**src/rtl/mmu_pager_if.sv**
```systemverilog
// CPU-side bus of the mmu_pager: access strobe, address/data in, translation results out.
interface mmu_pager_if #(
    parameter int unsigned VADDR_W   = 16,
    parameter int unsigned PAGE_BITS = 13,
    parameter int unsigned FRAME_W   = 6,
    parameter int unsigned CTX_W     = 2
);
    logic                         i_valid;
    logic                         i_rw;
    logic [VADDR_W-1:0]           i_vadr;
    logic [7:0]                   i_wdata;
    logic                         o_valid;
    logic [FRAME_W+PAGE_BITS-1:0] o_padr;
    logic                         o_ramcs_n;
    logic                         o_romcs_n;
    logic [7:0]                   o_rdata;
    logic                         o_rdvalid;
    logic                         o_fault;
    logic                         o_nmi_n;
    logic [CTX_W-1:0]             o_ctx;

    modport master (
        output i_valid, i_rw, i_vadr, i_wdata,
        input  o_valid, o_padr, o_ramcs_n, o_romcs_n, o_rdata, o_rdvalid,
               o_fault, o_nmi_n, o_ctx
    );

    modport slave (
        input  i_valid, i_rw, i_vadr, i_wdata,
        output o_valid, o_padr, o_ramcs_n, o_romcs_n, o_rdata, o_rdvalid,
               o_fault, o_nmi_n, o_ctx
    );
endinterface

```
**src/rtl/mmu_pager.sv**
```systemverilog
// Paged MMU / address decoder: per-context page tables, ROM/RAM/IO decode, fault capture.
// Optional macro MMU_FAULT_ADDR_EN latches the faulting virtual address (readable at PAGES+2/+3).
module mmu_pager #(
    parameter int unsigned VADDR_W   = 16,
    parameter int unsigned PAGE_BITS = 13,
    parameter int unsigned FRAME_W   = 6,
    parameter int unsigned NCTX      = 4,
    parameter int unsigned IO_BASE   = 32'hFE00,
    parameter int unsigned ROM_BASE  = 32'hC000
) (
    input  logic       i_clk,
    input  logic       i_reset,
    mmu_pager_if.slave bus
);
    localparam int unsigned PAGE_W   = VADDR_W - PAGE_BITS;
    localparam int unsigned PAGES    = 1 << PAGE_W;
    localparam int unsigned CTX_W    = $clog2(NCTX);
    localparam int unsigned PADR_W   = FRAME_W + PAGE_BITS;
    localparam int unsigned IO_SPAN  = 256;
    localparam int unsigned OFF_CTRL = PAGES;
    localparam int unsigned OFF_STAT = PAGES + 1;
    localparam int unsigned OFF_FAL  = PAGES + 2;
    localparam int unsigned OFF_FAH  = PAGES + 3;
    localparam logic [7:0]  ENTRY_MASK = 8'hC0 | 8'((1 << FRAME_W) - 1);

    logic [7:0]        tbl [NCTX][PAGES];
    logic              rom_en;
    logic [CTX_W-1:0]  ctx;
    logic              pending;
    logic              st_cause;
    logic [PAGE_W-1:0] st_page;
    logic              nmi_n;
`ifdef MMU_FAULT_ADDR_EN
    logic [VADDR_W-1:0] fault_adr;
`endif

    logic              in_io;
    logic              in_rom;
    logic [7:0]        off;
    logic [PAGE_W-1:0] page;
    logic [7:0]        entry;
    logic              fault_c;
    logic              cause_c;
    logic [7:0]        rd_c;
    logic              st_set;
    logic              st_clr;
    logic              pending_nxt;

    // Address decode, translation lookup and register read mux
    always_comb begin
        in_io   = (32'(bus.i_vadr) >= IO_BASE) && (32'(bus.i_vadr) < IO_BASE + IO_SPAN);
        off     = 8'(32'(bus.i_vadr) - IO_BASE);
        in_rom  = !in_io && rom_en && (32'(bus.i_vadr) >= ROM_BASE);
        page    = bus.i_vadr[VADDR_W-1:PAGE_BITS];
        entry   = tbl[ctx][page];
        fault_c = !in_io && !in_rom && (entry[7] || (entry[6] && !bus.i_rw));
        cause_c = !entry[7];

        rd_c = 8'h00;
        if (32'(off) < PAGES) begin
            rd_c = tbl[ctx][off[PAGE_W-1:0]];
        end else if (32'(off) == OFF_CTRL) begin
            rd_c    = 8'(ctx);
            rd_c[7] = rom_en;
        end else if (32'(off) == OFF_STAT) begin
            rd_c = {pending, st_cause, 2'b00, 4'(st_page)};
`ifdef MMU_FAULT_ADDR_EN
        end else if (32'(off) == OFF_FAL) begin
            rd_c = 16'(fault_adr) & 16'h00FF;
        end else if (32'(off) == OFF_FAH) begin
            rd_c = 8'(16'(fault_adr) >> 8);
`endif
        end

        // A new fault takes priority over a status clear
        st_set      = bus.i_valid && fault_c && !pending;
        st_clr      = bus.i_valid && in_io && !bus.i_rw && (32'(off) == OFF_STAT);
        pending_nxt = pending;
        if (st_set) begin
            pending_nxt = 1'b1;
        end else if (st_clr) begin
            pending_nxt = 1'b0;
        end
    end

    always_ff @(posedge i_clk) begin
        if (i_reset) begin
            bus.o_valid   <= 1'b0;
            bus.o_padr    <= '0;
            bus.o_ramcs_n <= 1'b1;
            bus.o_romcs_n <= 1'b1;
            bus.o_rdata   <= 8'h00;
            bus.o_rdvalid <= 1'b0;
            bus.o_fault   <= 1'b0;
            nmi_n         <= 1'b1;
            rom_en        <= 1'b1;
            ctx           <= '0;
            pending       <= 1'b0;
            st_cause      <= 1'b0;
            st_page       <= '0;
`ifdef MMU_FAULT_ADDR_EN
            fault_adr     <= '0;
`endif
            for (int c = 0; c < NCTX; c++) begin
                for (int p = 0; p < PAGES; p++) begin
                    tbl[CTX_W'(c)][PAGE_W'(p)] <= (c == 0) ? 8'(p) : 8'h80;
                end
            end
        end else begin
            bus.o_valid   <= bus.i_valid;
            bus.o_ramcs_n <= 1'b1;
            bus.o_romcs_n <= 1'b1;
            bus.o_rdvalid <= 1'b0;
            bus.o_fault   <= 1'b0;
            pending       <= pending_nxt;
            nmi_n         <= !pending_nxt;

            if (st_set) begin
                st_cause  <= cause_c;
                st_page   <= page;
`ifdef MMU_FAULT_ADDR_EN
                fault_adr <= bus.i_vadr;
`endif
            end else if (st_clr) begin
                st_cause <= 1'b0;
                st_page  <= '0;
            end

            if (bus.i_valid) begin
                if (in_io) begin
                    bus.o_padr <= '0;
                    if (bus.i_rw) begin
                        bus.o_rdvalid <= 1'b1;
                        bus.o_rdata   <= rd_c;
                    end else if (32'(off) < PAGES) begin
                        tbl[ctx][off[PAGE_W-1:0]] <= bus.i_wdata & ENTRY_MASK;
                    end else if (32'(off) == OFF_CTRL) begin
                        rom_en <= bus.i_wdata[7];
                        ctx    <= bus.i_wdata[CTX_W-1:0];
                    end
                end else if (in_rom) begin
                    bus.o_romcs_n <= 1'b0;
                    bus.o_padr    <= PADR_W'(bus.i_vadr);
                end else begin
                    bus.o_padr <= {entry[FRAME_W-1:0], bus.i_vadr[PAGE_BITS-1:0]};
                    if (fault_c) begin
                        bus.o_fault <= 1'b1;
                    end else begin
                        bus.o_ramcs_n <= 1'b0;
                    end
                end
            end
        end
    end

    assign bus.o_nmi_n = nmi_n;
    assign bus.o_ctx   = ctx;
endmodule

```
**src/flat_wrapper.sv**
```systemverilog
// flat-port wrapper written by rule: the top's interface ports become plain ports
module mmu_pager_flat 
#(
    parameter int unsigned VADDR_W   = 16,
    parameter int unsigned PAGE_BITS = 13,
    parameter int unsigned FRAME_W   = 6,
    parameter int unsigned NCTX      = 4,
    parameter int unsigned IO_BASE   = 32'hFE00,
    parameter int unsigned ROM_BASE  = 32'hC000
)
  (i_clk, i_reset, bus_i_valid, bus_i_rw, bus_i_vadr, bus_i_wdata, bus_o_valid, bus_o_padr, bus_o_ramcs_n, bus_o_romcs_n, bus_o_rdata, bus_o_rdvalid, bus_o_fault, bus_o_nmi_n, bus_o_ctx);
  mmu_pager_if #(.VADDR_W(VADDR_W), .PAGE_BITS(PAGE_BITS), .FRAME_W(FRAME_W)) bus_i ();
  input  logic i_clk;
  input  logic i_reset;
  input wire logic [$bits(bus_i.i_valid)-1:0] bus_i_valid;
  input wire logic [$bits(bus_i.i_rw)-1:0] bus_i_rw;
  input wire logic [$bits(bus_i.i_vadr)-1:0] bus_i_vadr;
  input wire logic [$bits(bus_i.i_wdata)-1:0] bus_i_wdata;
  output wire logic [$bits(bus_i.o_valid)-1:0] bus_o_valid;
  output wire logic [$bits(bus_i.o_padr)-1:0] bus_o_padr;
  output wire logic [$bits(bus_i.o_ramcs_n)-1:0] bus_o_ramcs_n;
  output wire logic [$bits(bus_i.o_romcs_n)-1:0] bus_o_romcs_n;
  output wire logic [$bits(bus_i.o_rdata)-1:0] bus_o_rdata;
  output wire logic [$bits(bus_i.o_rdvalid)-1:0] bus_o_rdvalid;
  output wire logic [$bits(bus_i.o_fault)-1:0] bus_o_fault;
  output wire logic [$bits(bus_i.o_nmi_n)-1:0] bus_o_nmi_n;
  output wire logic [$bits(bus_i.o_ctx)-1:0] bus_o_ctx;
  assign bus_i.i_valid = bus_i_valid;
  assign bus_i.i_rw = bus_i_rw;
  assign bus_i.i_vadr = bus_i_vadr;
  assign bus_i.i_wdata = bus_i_wdata;
  assign bus_o_valid = bus_i.o_valid;
  assign bus_o_padr = bus_i.o_padr;
  assign bus_o_ramcs_n = bus_i.o_ramcs_n;
  assign bus_o_romcs_n = bus_i.o_romcs_n;
  assign bus_o_rdata = bus_i.o_rdata;
  assign bus_o_rdvalid = bus_i.o_rdvalid;
  assign bus_o_fault = bus_i.o_fault;
  assign bus_o_nmi_n = bus_i.o_nmi_n;
  assign bus_o_ctx = bus_i.o_ctx;
  mmu_pager #(.VADDR_W(VADDR_W), .PAGE_BITS(PAGE_BITS), .FRAME_W(FRAME_W), .NCTX(NCTX), .IO_BASE(IO_BASE), .ROM_BASE(ROM_BASE)) u_core (.i_clk(i_clk), .i_reset(i_reset), .bus(bus_i));
endmodule
```
**config.mk**
```make
export PLATFORM = asap7
export DESIGN_NAME = mmu_pager_flat
export DESIGN_NICKNAME = d
export VERILOG_FILES = /design/src/rtl/mmu_pager_if.sv /design/src/rtl/mmu_pager.sv /design/src/flat_wrapper.sv
export SDC_FILE = /design/constraint.sdc
export NUM_CORES = 1
export LEC_CHECK = 0
export BUFFER_PORTS_ARGS = -buffer_cell BUFx4_ASAP7_75t_R
export CAP_MARGIN = 15
export CORE_MARGIN = 0.5
export CORE_UTILIZATION = 60
export CORNER = TC
export DETAILED_ROUTE_END_ITERATION = 6
export PLACE_DENSITY = 0.79
export SYNTH_ARGS = -nofsm -noshare
export SYNTH_HDL_FRONTEND = slang
export SYNTH_SLANG_ARGS = --single-unit
```
**constraint.sdc**
```tcl
# times in ps, capacitances in fF
create_clock -name i_clk -period 850 [get_ports i_clk]
set_input_delay 170 -clock i_clk [delete_from_list [all_inputs] [get_ports i_clk]]
set_output_delay 170 -clock i_clk [all_outputs]
set_load 2 [all_outputs]
```
---- After elaboration in Yosys (flattened, before gate mapping) ----
Memory sizes are Yosys's and may differ from the RTL's. A register that Yosys moved wholly into a read port is not among the register bits.
Index checks and enable logic that the tools add are counted.
cells by class
  add/subtract/negate cells ............... 1
  order comparisons ....................... 7
  equal/unequal tests ..................... 2
  mux-type cells .......................... 35
  bitwise logic cells ..................... 6
  reductions and logical operators ........ 26
operator list
  cell                  number
  $mux 64               3
  $mux 8                8
  $reduce_or 64->1      1
  $bmux 8 s3            2
  $mux 19               2
  $ge 16x16->1 const B  2
  $demux 8 s3           1
  $eq 8x4->1 const B    2
  $lt 16x16->1 const B  1
  $mux 1                14
  $logic_and 1x1->1     12
  $ge 4x4->1 const B    2
  $lt 8x4->1 const B    1
  $not 3->4             2
  $sub 8x1->8 const B   1
  $logic_not 1->1       6
  $mux 2                3
  $mux 3                2
  $reduce_or 3->1       2
  $reduce_and 5->1      1
  $lt 4x1->1 const B    1
  $not 1->1             4
  $reduce_or 4->1       1
  $reduce_and 3->1      1
  2 further kinds       2
storage, ports and cells
  bits in registers ....................... 41
  memory bits (writable) .................. 256
  input bits .............................. 28
  output and inout port bits .............. 35
  word-level logic and storage cells ...... 91
  memories kept ........................... 1
memory list
  memory      depth  bits a word  read ports  clocked after memory_dff  wr ports  line             text
  u_core.tbl  4      64           1           1                         2         mmu_pager.sv:26  logic [7:0] tbl [NCTX][PAGES];

---- Longest topological paths before layout ----
Gate-level depths: netlist of the first run.
  word-level depth ........................ 12
  depth in mapped cells ................... 10
  mapped depth without buffers ............ 7

---- Least setup slack after synthesis of the first run ----
No wires, ideal clock.
  path type ............................... input to register
  start ................................... input port bus_i_vadr[5]
  end ..................................... memory u_core.tbl[0][7] (netlist bit)
  data arrival time ....................... 488.3 ps
  required time ........................... 832.0 ps
  slack ................................... 343.8 ps
  stages .................................. 9
  cell sequence ........................... OR4x1 NOR2x1 AND5x1 AND4x1 BUFx2 NAND2x1 BUFx3 NAND2x1 OA21x2
RTL lines
  what                line                text
  start: declaration  flat_wrapper.sv:17  input wire logic [$bits(bus_i.i_vadr)-1:0] bus_i_vadr;
  end: declaration    mmu_pager.sv:26

==> results of run 1 <==
==> critical path, cell delays in order <==
cell and delay (ps):
BUFx4_ASAP7_75t_R 34, NAND2x2_ASAP7_75t_R 24, OR5x1_ASAP7_75t_R 92, OR5x1_ASAP7_75t_R 74
OR4x1_ASAP7_75t_R 86, OR3x1_ASAP7_75t_R 90, NAND2x1_ASAP7_75t_R 29, OA21x2_ASAP7_75t_R 25
==> stage by stage <==
stage | power, mW | util | setup WS, ps
global placement | 0.481 | 0.606 | 207
CTS | 0.804 | 0.630 | 303
global route | 0.819 | 0.631 | 289
floorplan | 0.469 | - | 344
finish | 0.805 | 0.631 | 294
detailed placement | 0.482 | 0.606 | 200
==> per-layer routing <==
metal,vias up,GRT usage,routed length [um]
M7,-,0,0
M1,6133,-,-
M2,8844,0.368,1870
M3,1242,0.294,2440
M5,2,0.0221,98
M4,134,0.0275,619
M6,0,0,1
==> power by group <==
part	total, mW	switching, mW	internal (mW)
combinational	0.0474	0.0289	0.0183
clock	0.335	0.147	0.188
sequential	0.422	0.00139	0.420
total	0.805	0.177	0.627
==> cells in the final DEF (no fill, tap or decap) <==
cell type | synthesis | final
AND4x1_ASAP7_75t_R | 10 | 10
OR5x1_ASAP7_75t_R | 3 | 3
AO22x1_ASAP7_75t_R | 1 | 1
DFFHQNx1_ASAP7_75t_R | 299 | 297
BUFx4_ASAP7_75t_R | 0 | 67
NAND2x1_ASAP7_75t_R | 258 | 258
BUFx24_ASAP7_75t_R | 0 | 1
OAI22x1_ASAP7_75t_R | 7 | 7
AOI21x1_ASAP7_75t_R | 21 | 21
INVx1_ASAP7_75t_R | 194 | 193
BUFx8_ASAP7_75t_R | 0 | 34
AO32x1_ASAP7_75t_R | 7 | 7
NOR2x1_ASAP7_75t_R | 29 | 29
OA211x2_ASAP7_75t_R | 152 | 152
OA21x2_ASAP7_75t_R | 245 | 245
AOI211x1_ASAP7_75t_R | 6 | 6
INVx3_ASAP7_75t_R | 0 | 1
NOR3x1_ASAP7_75t_R | 22 | 22
BUFx3_ASAP7_75t_R | 6 | 6
OR2x2_ASAP7_75t_R | 15 | 15
BUFx10_ASAP7_75t_R | 0 | 3
OAI21x1_ASAP7_75t_R | 11 | 11
AND2x2_ASAP7_75t_R | 36 | 36
INVx2_ASAP7_75t_R | 1 | 2
AO221x1_ASAP7_75t_R | 3 | 3
OR3x1_ASAP7_75t_R | 106 | 106
AND3x1_ASAP7_75t_R | 41 | 41
BUFx2_ASAP7_75t_R | 145 | 12
AO21x1_ASAP7_75t_R | 187 | 187
BUFx6f_ASAP7_75t_R | 2 | 2
AOI221x1_ASAP7_75t_R | 1 | 1
BUFx4f_ASAP7_75t_R | 1 | 9
DFFHQNx3_ASAP7_75t_R | 0 | 1
AO211x2_ASAP7_75t_R | 1 | 1
AND5x1_ASAP7_75t_R | 4 | 4
NAND2x2_ASAP7_75t_R | 1 | 1
OR4x1_ASAP7_75t_R | 12 | 12
DFFHQNx2_ASAP7_75t_R | 0 | 1
==> flip-flops by register name (all words and copies together) (netlist names), named ones only <==
name,count
u_core.st_page,3
u_core.bus.o_ramcs_n,1
u_core.pending,1
u_core.bus.o_padr,19
u_core.bus.o_nmi_n,1
u_core.bus.o_valid,1
u_core.bus.o_rdvalid,1
u_core.bus.o_rdata,8
u_core.bus.o_romcs_n,1
u_core.rom_en,1
u_core.st_cause,1
u_core.bus.o_ctx,2
u_core.bus.o_fault,1
u_core.tbl,256
==> how the worst max path moves through the flow <==
stage	from	endpoint	slack, ps	cells past startpoint
after floorplan	bus_i_vadr[5]	u_core.tbl[0][7]$_DFFE_PP_	344	9
after global placement	bus_i_vadr[14]	u_core.tbl[3][44]$_DFFE_PP_	207	8
after detailed placement	bus_i_vadr[14]	u_core.tbl[3][44]$_DFFE_PP_	200	8
after CTS	bus_i_vadr[14]	u_core.tbl[3][44]$_DFFE_PP_	303	8
after global routing	bus_i_vadr[14]	u_core.tbl[3][44]$_DFFE_PP_	289	8
final	bus_i_vadr[14]	u_core.tbl[3][44]$_DFFE_PP_	294	8
==> cell type report <==
| type | instances | area, um^2 |
|---|---|---|
| timing repair buffer | 72 | 7.79 |
| sequential | 299 | 87.2 |
| fill | 1952 | 136 |
| inverter | 195 | 8.56 |
| tap | 142 | 4.14 |
| clock buffer | 62 | 8.79 |
| clock inverter | 1 | 0.0729 |
| multi-input combinational | 1179 | 116 |
==> logic make-up (layout without fill, tap and decap cells) <==
logic type	after synthesis	after routing	synth area share
AOI/OAI and AO/OA	642	642	0.299
and+or+nand+nor	537	537	0.220
buffers and inverters	349	330	0.0899
DFF	299	299	0.391
==> results.yml, run 1 <==
die:
  initial_core_util: 0.605
  design.die.area_um2: 411
  ios: 63
  floorplan.core_area_um2: 369
  die-width_um: 20.3
  core.rowCount: 71
  die_height_um: 20.3
power_and_ir_drop:
  power_leakage_nw: 245
  power.density_nw_per_um2: 3460
  peakVddDrop_mv: 1.20
clock_tree:
  clock-root-buffer: "BUFx4_ASAP7_75t_R"
  cts_buffers: 37
  holdBufCountCts: 0
  cts-root-to-sink-buffers: 3
  postCtsSetupRepairBufs: 0
  h_tree_depth: 2
  cts.clk_slew.worst_paths_ps: 14
  cts.sink_count: 299
  post_cts_resize_count: 0
  cts_tree: "done"
  clk-insertion-delay-late_ps: 98
critical_path:
  critical_path_arrival_ps: 638
  critical_path.max_fanout: 18
  timing.rr.end: "u_core.bus.o_nmi_n$_SDFF_PP1_"
  reg2reg_slack_ps: 334
  timing.critical_path.to_type: "flop"
  cp_data_required_time_ps: 931
  start_kind: "input pin"
  timing.setup.critical_path_class: "in2reg"
  rr_worst_depth: 8
yosys:
  synthesis.area_per_instance_um2: 0.122
  library_cell_with_the_highest_instance_count_after_synthesis: "DFFHQNx1_ASAP7_75t_R"
  summed_instance_area_of_the_synthesized_netlist_um2: 223
  synth.largest_area_cell: "DFFHQNx1_ASAP7_75t_R"
  syn-num-nets: 1855
  synth_area_leaders: "DFFHQNx1_ASAP7_75t_R, OA21x2_ASAP7_75t_R, NAND2x1_ASAP7_75t_R"
  top_cell_types_by_occurrence_after_synthesis: "DFFHQNx1_ASAP7_75t_R, NAND2x1_ASAP7_75t_R, OA21x2_ASAP7_75t_R"
  synth_sequential_area_ratio: 0.391
  main_flop_type_after_synthesis: "DFFHQNx1_ASAP7_75t_R"
  synth_warnings: 2
  synth.ff_latch_count: 299
  synth_cell_types: 31
  cells_after_synthesis: 1827
  async_reset_ff_frac: 0
  synth_top_area_share: 0.391
detailed_routing:
  antenna_violating_nets_post_route: 0
  drt_initial_violations: 461
  routedWlPerCell_um: 2.58
  routed_via_density: 8.39
  finalWirelength_um: 5040
  dr_total_vias: 16400
  drc_errors: 0
  drt_pre_antenna_iters: 6
timing:
  tightest_slew_ps: 227
  worst_hold_slack_ps: 56.7
  slew-limit-headroom: 0.290
  setup-tns-final_ps: 0
  fin_skew_ps: 7.30
  post-route-period-util: 0.655
  final-setup-viol-count: 0
  finalMaxSlewViolations: 0
  grt_setup_unrepaired: "no"
  fmax_mhz: 1800
  final_hold_viol_count: 0
  layout_min_cycle_time_ps: 556
place:
  place.detailed.instances: 1886
  postPlaceCellArea_um2: 223
  portBuffers: 62
  gp_routability_congestion: 0.597
  post-dp-hpwl_um: 3250
cells_and_area:
  antenna_cells_inserted: 0
  area_delta_synth_final_pct: 4.19
  instances_no_fill: 1950
  final_cell_area_um2: 232
  finish.net_count: 1812
  final_layout_size_suffix_gt1_frac: 0.326
run:
  max_cap_violations: 0
hold_path:
  worstHoldEndpoint: "u_core.tbl[0][3]$_DFFE_PP_"
  worst_hold_startpoint: "u_core.tbl[0][3]$_DFFE_PP_"
  hold_path_depth: 1
  class_of_the_most_critical_hold_timing_path: "reg2reg"
global_routing:
  first_global_vias: 14300
  grt_remaining_overflow: 0
  gr-usage-all-layers: 0.146
  grt_first_pass_wirelength_um: 7640
  maximum_number_of_pins_on_one_net_before_global_route_repair: 144
run_status:
  run_status: "finished, final reports clean"
No activity file was read; power rests on OpenSTA's default activity.
==> run 2, diff against run 1 <==
==> constraint.sdc (replaced) <==
# times in ps, capacitances in fF
create_clock -name i_clk -period 550 [get_ports i_clk]
set_input_delay 110 -clock i_clk [delete_from_list [all_inputs] [get_ports i_clk]]
set_output_delay 110 -clock i_clk [all_outputs]
set_load 2 [all_outputs]
==> run 2 against run 1 <==
  * Cell area up 0.32%
  * Wire length increased by 1.9%
  * Combinational power grew 57%
  * Final cell count increased by 0.77%
  * Global-route usage increased by 0.33 points
  * Clock skew increased by 0.92 ps
  * Utilization is 0.20 points higher
  * Critical endpoint is now u_core.bus.o_padr[15]$_SDFFE_PP0P_
==> results.yml, run 2 (synthesis gave the netlist of run 1 again) <==
global_routing:
  grt_remaining_overflow: 0
  first_global_vias: 14400
  gr-usage-all-layers: 0.149
  gr-usage-m4: 0.0385
  grt.m2_usage: 0.366
  maximum_number_of_pins_on_one_net_before_global_route_repair: 67
  grt_first_pass_wirelength_um: 7800
  top_usage_layer: "M2"
  m3_usage: 0.298
hold_path:
  worst_hold_startpoint: "bus_i_vadr[13]"
  class_of_the_most_critical_hold_timing_path: "in2reg"
cells_and_area:
  area_delta_synth_final_pct: 4.52
  finish.net_count: 1828
  max_ffs_per_register: 256
  max_flop_register: "u_core.tbl"
  regArea_um2: 87.2
  final_cell_mix: "DFFHQNx1_ASAP7_75t_R, NAND2x1_ASAP7_75t_R, OA21x2_ASAP7_75t_R"
  layout_top_registers: "u_core.tbl (256), u_core.bus.o_padr (19), u_core.bus.o_rdata (8)"
  antenna_cells_inserted: 0
  multi_input_area_um2: 116
  final_layout_size_suffix_gt1_frac: 0.331
  mostFrequentLayoutCell: "DFFHQNx1_ASAP7_75t_R"
  final.fill_count: 1966
  instances_no_fill: 1965
die:
  core.rowCount: 71
  die-width_um: 20.3
  initial_core_util: 0.605
  design.die.area_um2: 411
  floorplan.core_area_um2: 369
  die_height_um: 20.3
  ios: 63
timing:
  tightest_slew_ps: 225
  finalMaxSlewViolations: 0
  fin_skew_ps: 8.22
  final-setup-viol-count: 0
  final_hold_viol_count: 0
  post-route-period-util: 0.848
  grt_setup_unrepaired: "no"
  worst_hold_slack_ps: 48.3
  setup-tns-final_ps: 0
  slew-limit-headroom: 0.298
  layout_min_cycle_time_ps: 466
  fmax_mhz: 2140
detailed_routing:
  drt_initial_violations: 452
  dr_total_vias: 16500
  routedWlPerCell_um: 2.61
  finalWirelength_um: 5130
  drt_pre_antenna_iters: 4
  drc_errors: 0
  antenna_violating_nets_post_route: 0
  routed_via_density: 8.41
clock_tree:
  cts-root-to-sink-buffers: 3
  cts.sink_count: 299
  postCtsSetupRepairBufs: 0
  cts.clk_slew.worst_paths_ps: 16
  h_tree_depth: 2
  clock-root-buffer: "BUFx4_ASAP7_75t_R"
  cts_buffers: 36
  holdBufCountCts: 0
  clk-insertion-delay-late_ps: 101
  post_cts_resize_count: 0
  cts_tree: "done"
power_and_ir_drop:
  power_leakage_nw: 247
  peakVddDrop_mv: 1.63
  power.density_nw_per_um2: 5240
  finalPower_mw: 1.22
place:
  gp_routability_congestion: 0.607
  portBuffers: 62
  post-dp-hpwl_um: 3370
  place.detailed.instances: 1904
critical_path:
  start_kind: "flop"
  timing.critical_path.to_type: "flop"
  critical_path.max_fanout: 66
  cp_data_required_time_ps: 643
  critical_path_arrival_ps: 559
  timing.setup.critical_path_class: "reg2reg"
run:
  max_cap_violations: 0
run_status:
  run_status: "finished, final reports clean"
run 2: changes by cell type in the layout (fill, tap and decap cells not counted):
| cell | delta |
|---|---|
| BUFx2_ASAP7_75t_R | +2 |
| BUFx24_ASAP7_75t_R | -1 |
| BUFx3_ASAP7_75t_R | +16 |
| BUFx4f_ASAP7_75t_R | -2 |
| BUFx6f_ASAP7_75t_R | +1 |
| BUFx8_ASAP7_75t_R | -2 |
| INVx3_ASAP7_75t_R | +1 |
run 2: area by class of cell:
cell class / count / area share
multi-input combinational: 1179 / 0.497
sequential: 299 / 0.374
timing repair buffer: 89 / 0.0390
inverter: 195 / 0.0367
clock buffer: 59 / 0.0349
tap: 142 / 0.0178
clock inverter: 2 / 0.000625
run 2: worst max-delay path, cell delays in order, from the launching register on:
cell	delay (ps)
DFFHQNx3_ASAP7_75t_R	101
BUFx10_ASAP7_75t_R	49
BUFx3_ASAP7_75t_R	64
OA211x2_ASAP7_75t_R	42
AO21x1_ASAP7_75t_R	30
OR2x2_ASAP7_75t_R	27
AO32x1_ASAP7_75t_R	32
OR4x1_ASAP7_75t_R	37
AO32x1_ASAP7_75t_R	30
run 2: final timing paths:
check | end | depth (start not counted) | slack [ps]
setup / recovery | u_core.bus.o_padr[15]$_SDFFE_PP0P_ | 8 | 84
hold / removal | u_core.st_page[0]$_SDFFE_PP0P_ | 3 | 48
setup reg to reg | u_core.bus.o_padr[15]$_SDFFE_PP0P_ | 8 | 84
hold reg to reg | u_core.tbl[0][3]$_DFFE_PP_ | 1 | 56
run 2: metrics by stage:
step / utilization / setup slack, ps / area [um^2]
after floorplan: - / 104 / 223
after global placement: 0.610 / 36.8 / 225
after detailed placement: 0.610 / 29.7 / 225
after CTS: 0.633 / 121 / 233
after global routing: 0.633 / 91.2 / 233
final: 0.633 / 83.7 / 233
run 2: where the power goes:
group	internal (mW)	leakage (nW)	total (mW)	switching, mW
clock	0.269	10.6	0.497	0.228
combinational	0.0289	171	0.0743	0.0452
sequential	0.649	64.7	0.651	0.00215
run 2: metal layers:
layer | routed length [um] | share of wire
M7 | 0 | 0
M6 | 0 | 0
M5 | 125 | 0.024
M4 | 726 | 0.14
M3 | 2470 | 0.48
M2 | 1800 | 0.35
==> run 3, diff against run 2 <==
==> constraint.sdc (replaced) <==
# times in ps, capacitances in fF
create_clock -name i_clk -period 430 [get_ports i_clk]
set_input_delay 86 -clock i_clk [delete_from_list [all_inputs] [get_ports i_clk]]
set_output_delay 86 -clock i_clk [all_outputs]
set_load 2 [all_outputs]
==> run 3 against run 2 <==
  * Utilization rose by 2.2 points
  * Sequential share of layout area fell by 1.3 points
  * Non-clock buffer count up 62
  * Die area is the same
  * Flip-flop and latch count is the same
  * Clock power increased by 46%
  * Combinational power is 31% higher
  * Via count rose by 1.5%
  * Clock-buffer cell count grew 7
  * Clock skew shrank 1.3 ps
  * Cell area rose by 3.5%
  * Critical path type unchanged
  * Critical endpoint is now u_core.pending$_SDFF_PP0_
  * Largest cell class unchanged
  * Largest power group unchanged
==> results.yml, run 3 (synthesis gave the netlist of run 1 again) <==
power_and_ir_drop:
  total_switching_power_uw: 362
  intPower_mw: 1.30
  p_sw_frac: 0.219
  combPwrFrac: 0.059
  p_clk_frac: 0.438
  peakVddDrop_mv: 2.73
  power.share.sequential: 0.503
  power_leakage_nw: 265
  power.density_nw_per_um2: 6870
place:
  post-dp-hpwl_um: 3480
  gp_routability_congestion: 0.607
  portBuffers: 62
  postPlaceCellArea_um2: 231
critical_path:
  timing.critical_path.to_type: "flop"
  slowest_stage: "DFFHQNx3_ASAP7_75t_R"
  start_kind: "flop"
  crit_path_frequent_cell: "OA211x2_ASAP7_75t_R"
  critical_path_arrival_ps: 509
  critical_path.max_fanout: 45
  timing.setup.critical_path_class: "reg2reg"
  cpPeakStageDelay_ps: 85
  cp_data_required_time_ps: 519
  cp_cell_sequence: "BUFx10, OA211x2, AO21x1, OA211x2, OR4x1, OAI21x1, BUFx3, AOI21x1"
  rr_worst_depth: 8
clock_tree:
  cts.clk_slew.worst_paths_ps: 16
  cts.sink_count: 299
  h_tree_depth: 2
  holdBufCountCts: 0
  clock-root-buffer: "BUFx4_ASAP7_75t_R"
  post_cts_resize_count: 0
  cts_tree: "done"
  postCtsSetupRepairBufs: 0
  clk-insertion-delay-late_ps: 101
  cts-root-to-sink-buffers: 3
  cts_buffers: 38
detailed_routing:
  drt_initial_violations: 421
  routed_via_density: 8.24
  antenna_violating_nets_post_route: 0
  dr_total_vias: 16800
  dr_wl_m3_um: 2530
  m4_wirelength_um: 649
  finalWirelength_um: 5190
  drc_errors: 0
  m2Wirelength_um: 1870
  drt_pre_antenna_iters: 6
  routedWlPerCell_um: 2.55
timing:
  post-route-period-util: 0.977
  layout_min_cycle_time_ps: 420
  tightest_slew_ps: 230
  fmax_mhz: 2380
  setup-tns-final_ps: 0
  finalMaxSlewViolations: 0
  final-setup-viol-count: 0
  final_hold_viol_count: 0
  slew-limit-headroom: 0.280
  grt_setup_unrepaired: "no"
  fin_skew_ps: 6.96
hold_path:
  class_of_the_most_critical_hold_timing_path: "in2reg"
  hold_path_depth: 3
cells_and_area:
  final_layout_size_suffix_gt1_frac: 0.356
  max_flop_register: "u_core.tbl"
  max_ffs_per_register: 256
  antenna_cells_inserted: 0
  finish.net_count: 1892
  final_cell_area_um2: 241
  final_cell_mix: "DFFHQNx1_ASAP7_75t_R, NAND2x1_ASAP7_75t_R, OA21x2_ASAP7_75t_R"
  area_delta_synth_final_pct: 8.19
  layout_top_registers: "u_core.tbl (256), u_core.bus.o_padr (19), u_core.bus.o_rdata (8)"
  mostFrequentLayoutCell: "DFFHQNx1_ASAP7_75t_R"
global_routing:
  gr-usage-all-layers: 0.151
  grt_first_pass_wirelength_um: 7850
  first_global_vias: 14700
  grt_remaining_overflow: 0
  maximum_number_of_pins_on_one_net_before_global_route_repair: 62
die:
  die_height_um: 20.3
  core.rowCount: 71
  design.die.area_um2: 411
  ios: 63
  die-width_um: 20.3
  floorplan.core_area_um2: 369
  initial_core_util: 0.605
run:
  max_cap_violations: 0
run_status:
  run_status: "finished, final reports clean"
run 3: cell count changes in the layout (fill, tap and decap cells not counted):
cell / change
BUFx3_ASAP7_75t_R: +45
BUFx6f_ASAP7_75t_R: +15
BUFx10_ASAP7_75t_R: +5
BUFx2_ASAP7_75t_R: +3
BUFx24_ASAP7_75t_R: +2
BUFx4f_ASAP7_75t_R: -2
BUFx8_ASAP7_75t_R: +1
run 3: power by group through the flow:
stage / logic [mW] / clock network, mW / registers (mW)
final: 0.0975 / 0.727 / 0.834
after CTS: 0.0965 / 0.727 / 0.834
after global placement: 0.0958 / 0 / 0.859
after detailed placement: 0.0962 / 0 / 0.859
after global routing: 0.101 / 0.756 / 0.833
after floorplan: 0.0688 / 0 / 0.859
run 3: critical path, delay by kind of cell (launching register included):
family	cells	cell delay, ps
compound gates	5	160
flops	1	85
buf+inv	2	67
simple gates	1	60
run 3: path summary, 6_finish.rpt:
path	from	to	slack [ps]
worst min-delay path	bus_i_vadr[6]	u_core.bus.o_padr[6]$_SDFFE_PP0P_	32
worst min register to register	u_core.tbl[0][3]$_DFFE_PP_	u_core.tbl[0][3]$_DFFE_PP_	56
worst max register to register	flop	u_core.pending$_SDFF_PP0_	10
worst max-delay path	flop	u_core.pending$_SDFF_PP0_	10
run 3: routing by layer:
metal	share of wire	vias to the layer above	track usage
M3	0.49	1233	0.308
M4	0.13	152	0.0341
M1	-	6297	-
M7	0	-	0
M2	0.36	9079	0.363
M5	0.027	0	0.0320
M6	0	0	0
run 3: per-stage QoR:
step | power [mW] | utilization | hold slack [ps] | std cells | worst slack [ps]
detailed placement | 0.956 | 0.628 | 56.2 | 1966 | -2.41
finish | 1.66 | 0.655 | 31.5 | 2034 | 9.87
global route | 1.69 | 0.655 | 24.3 | 2034 | 13.1
CTS | 1.66 | 0.655 | 27.6 | 2034 | 40.1
global placement | 0.955 | 0.628 | 54.8 | 1966 | 0.414
floorplan | 0.928 | - | 53.5 | 1827 | 7.76
run 3: area by class of cell:
class,instances,area (um^2)
timing repair buffer,151,15.6
clock inverter,2,0.146
fill,1968,127
clock buffer,66,9.80
sequential,299,87.2
tap,142,4.14
multi-input combinational,1179,116
inverter,195,8.56
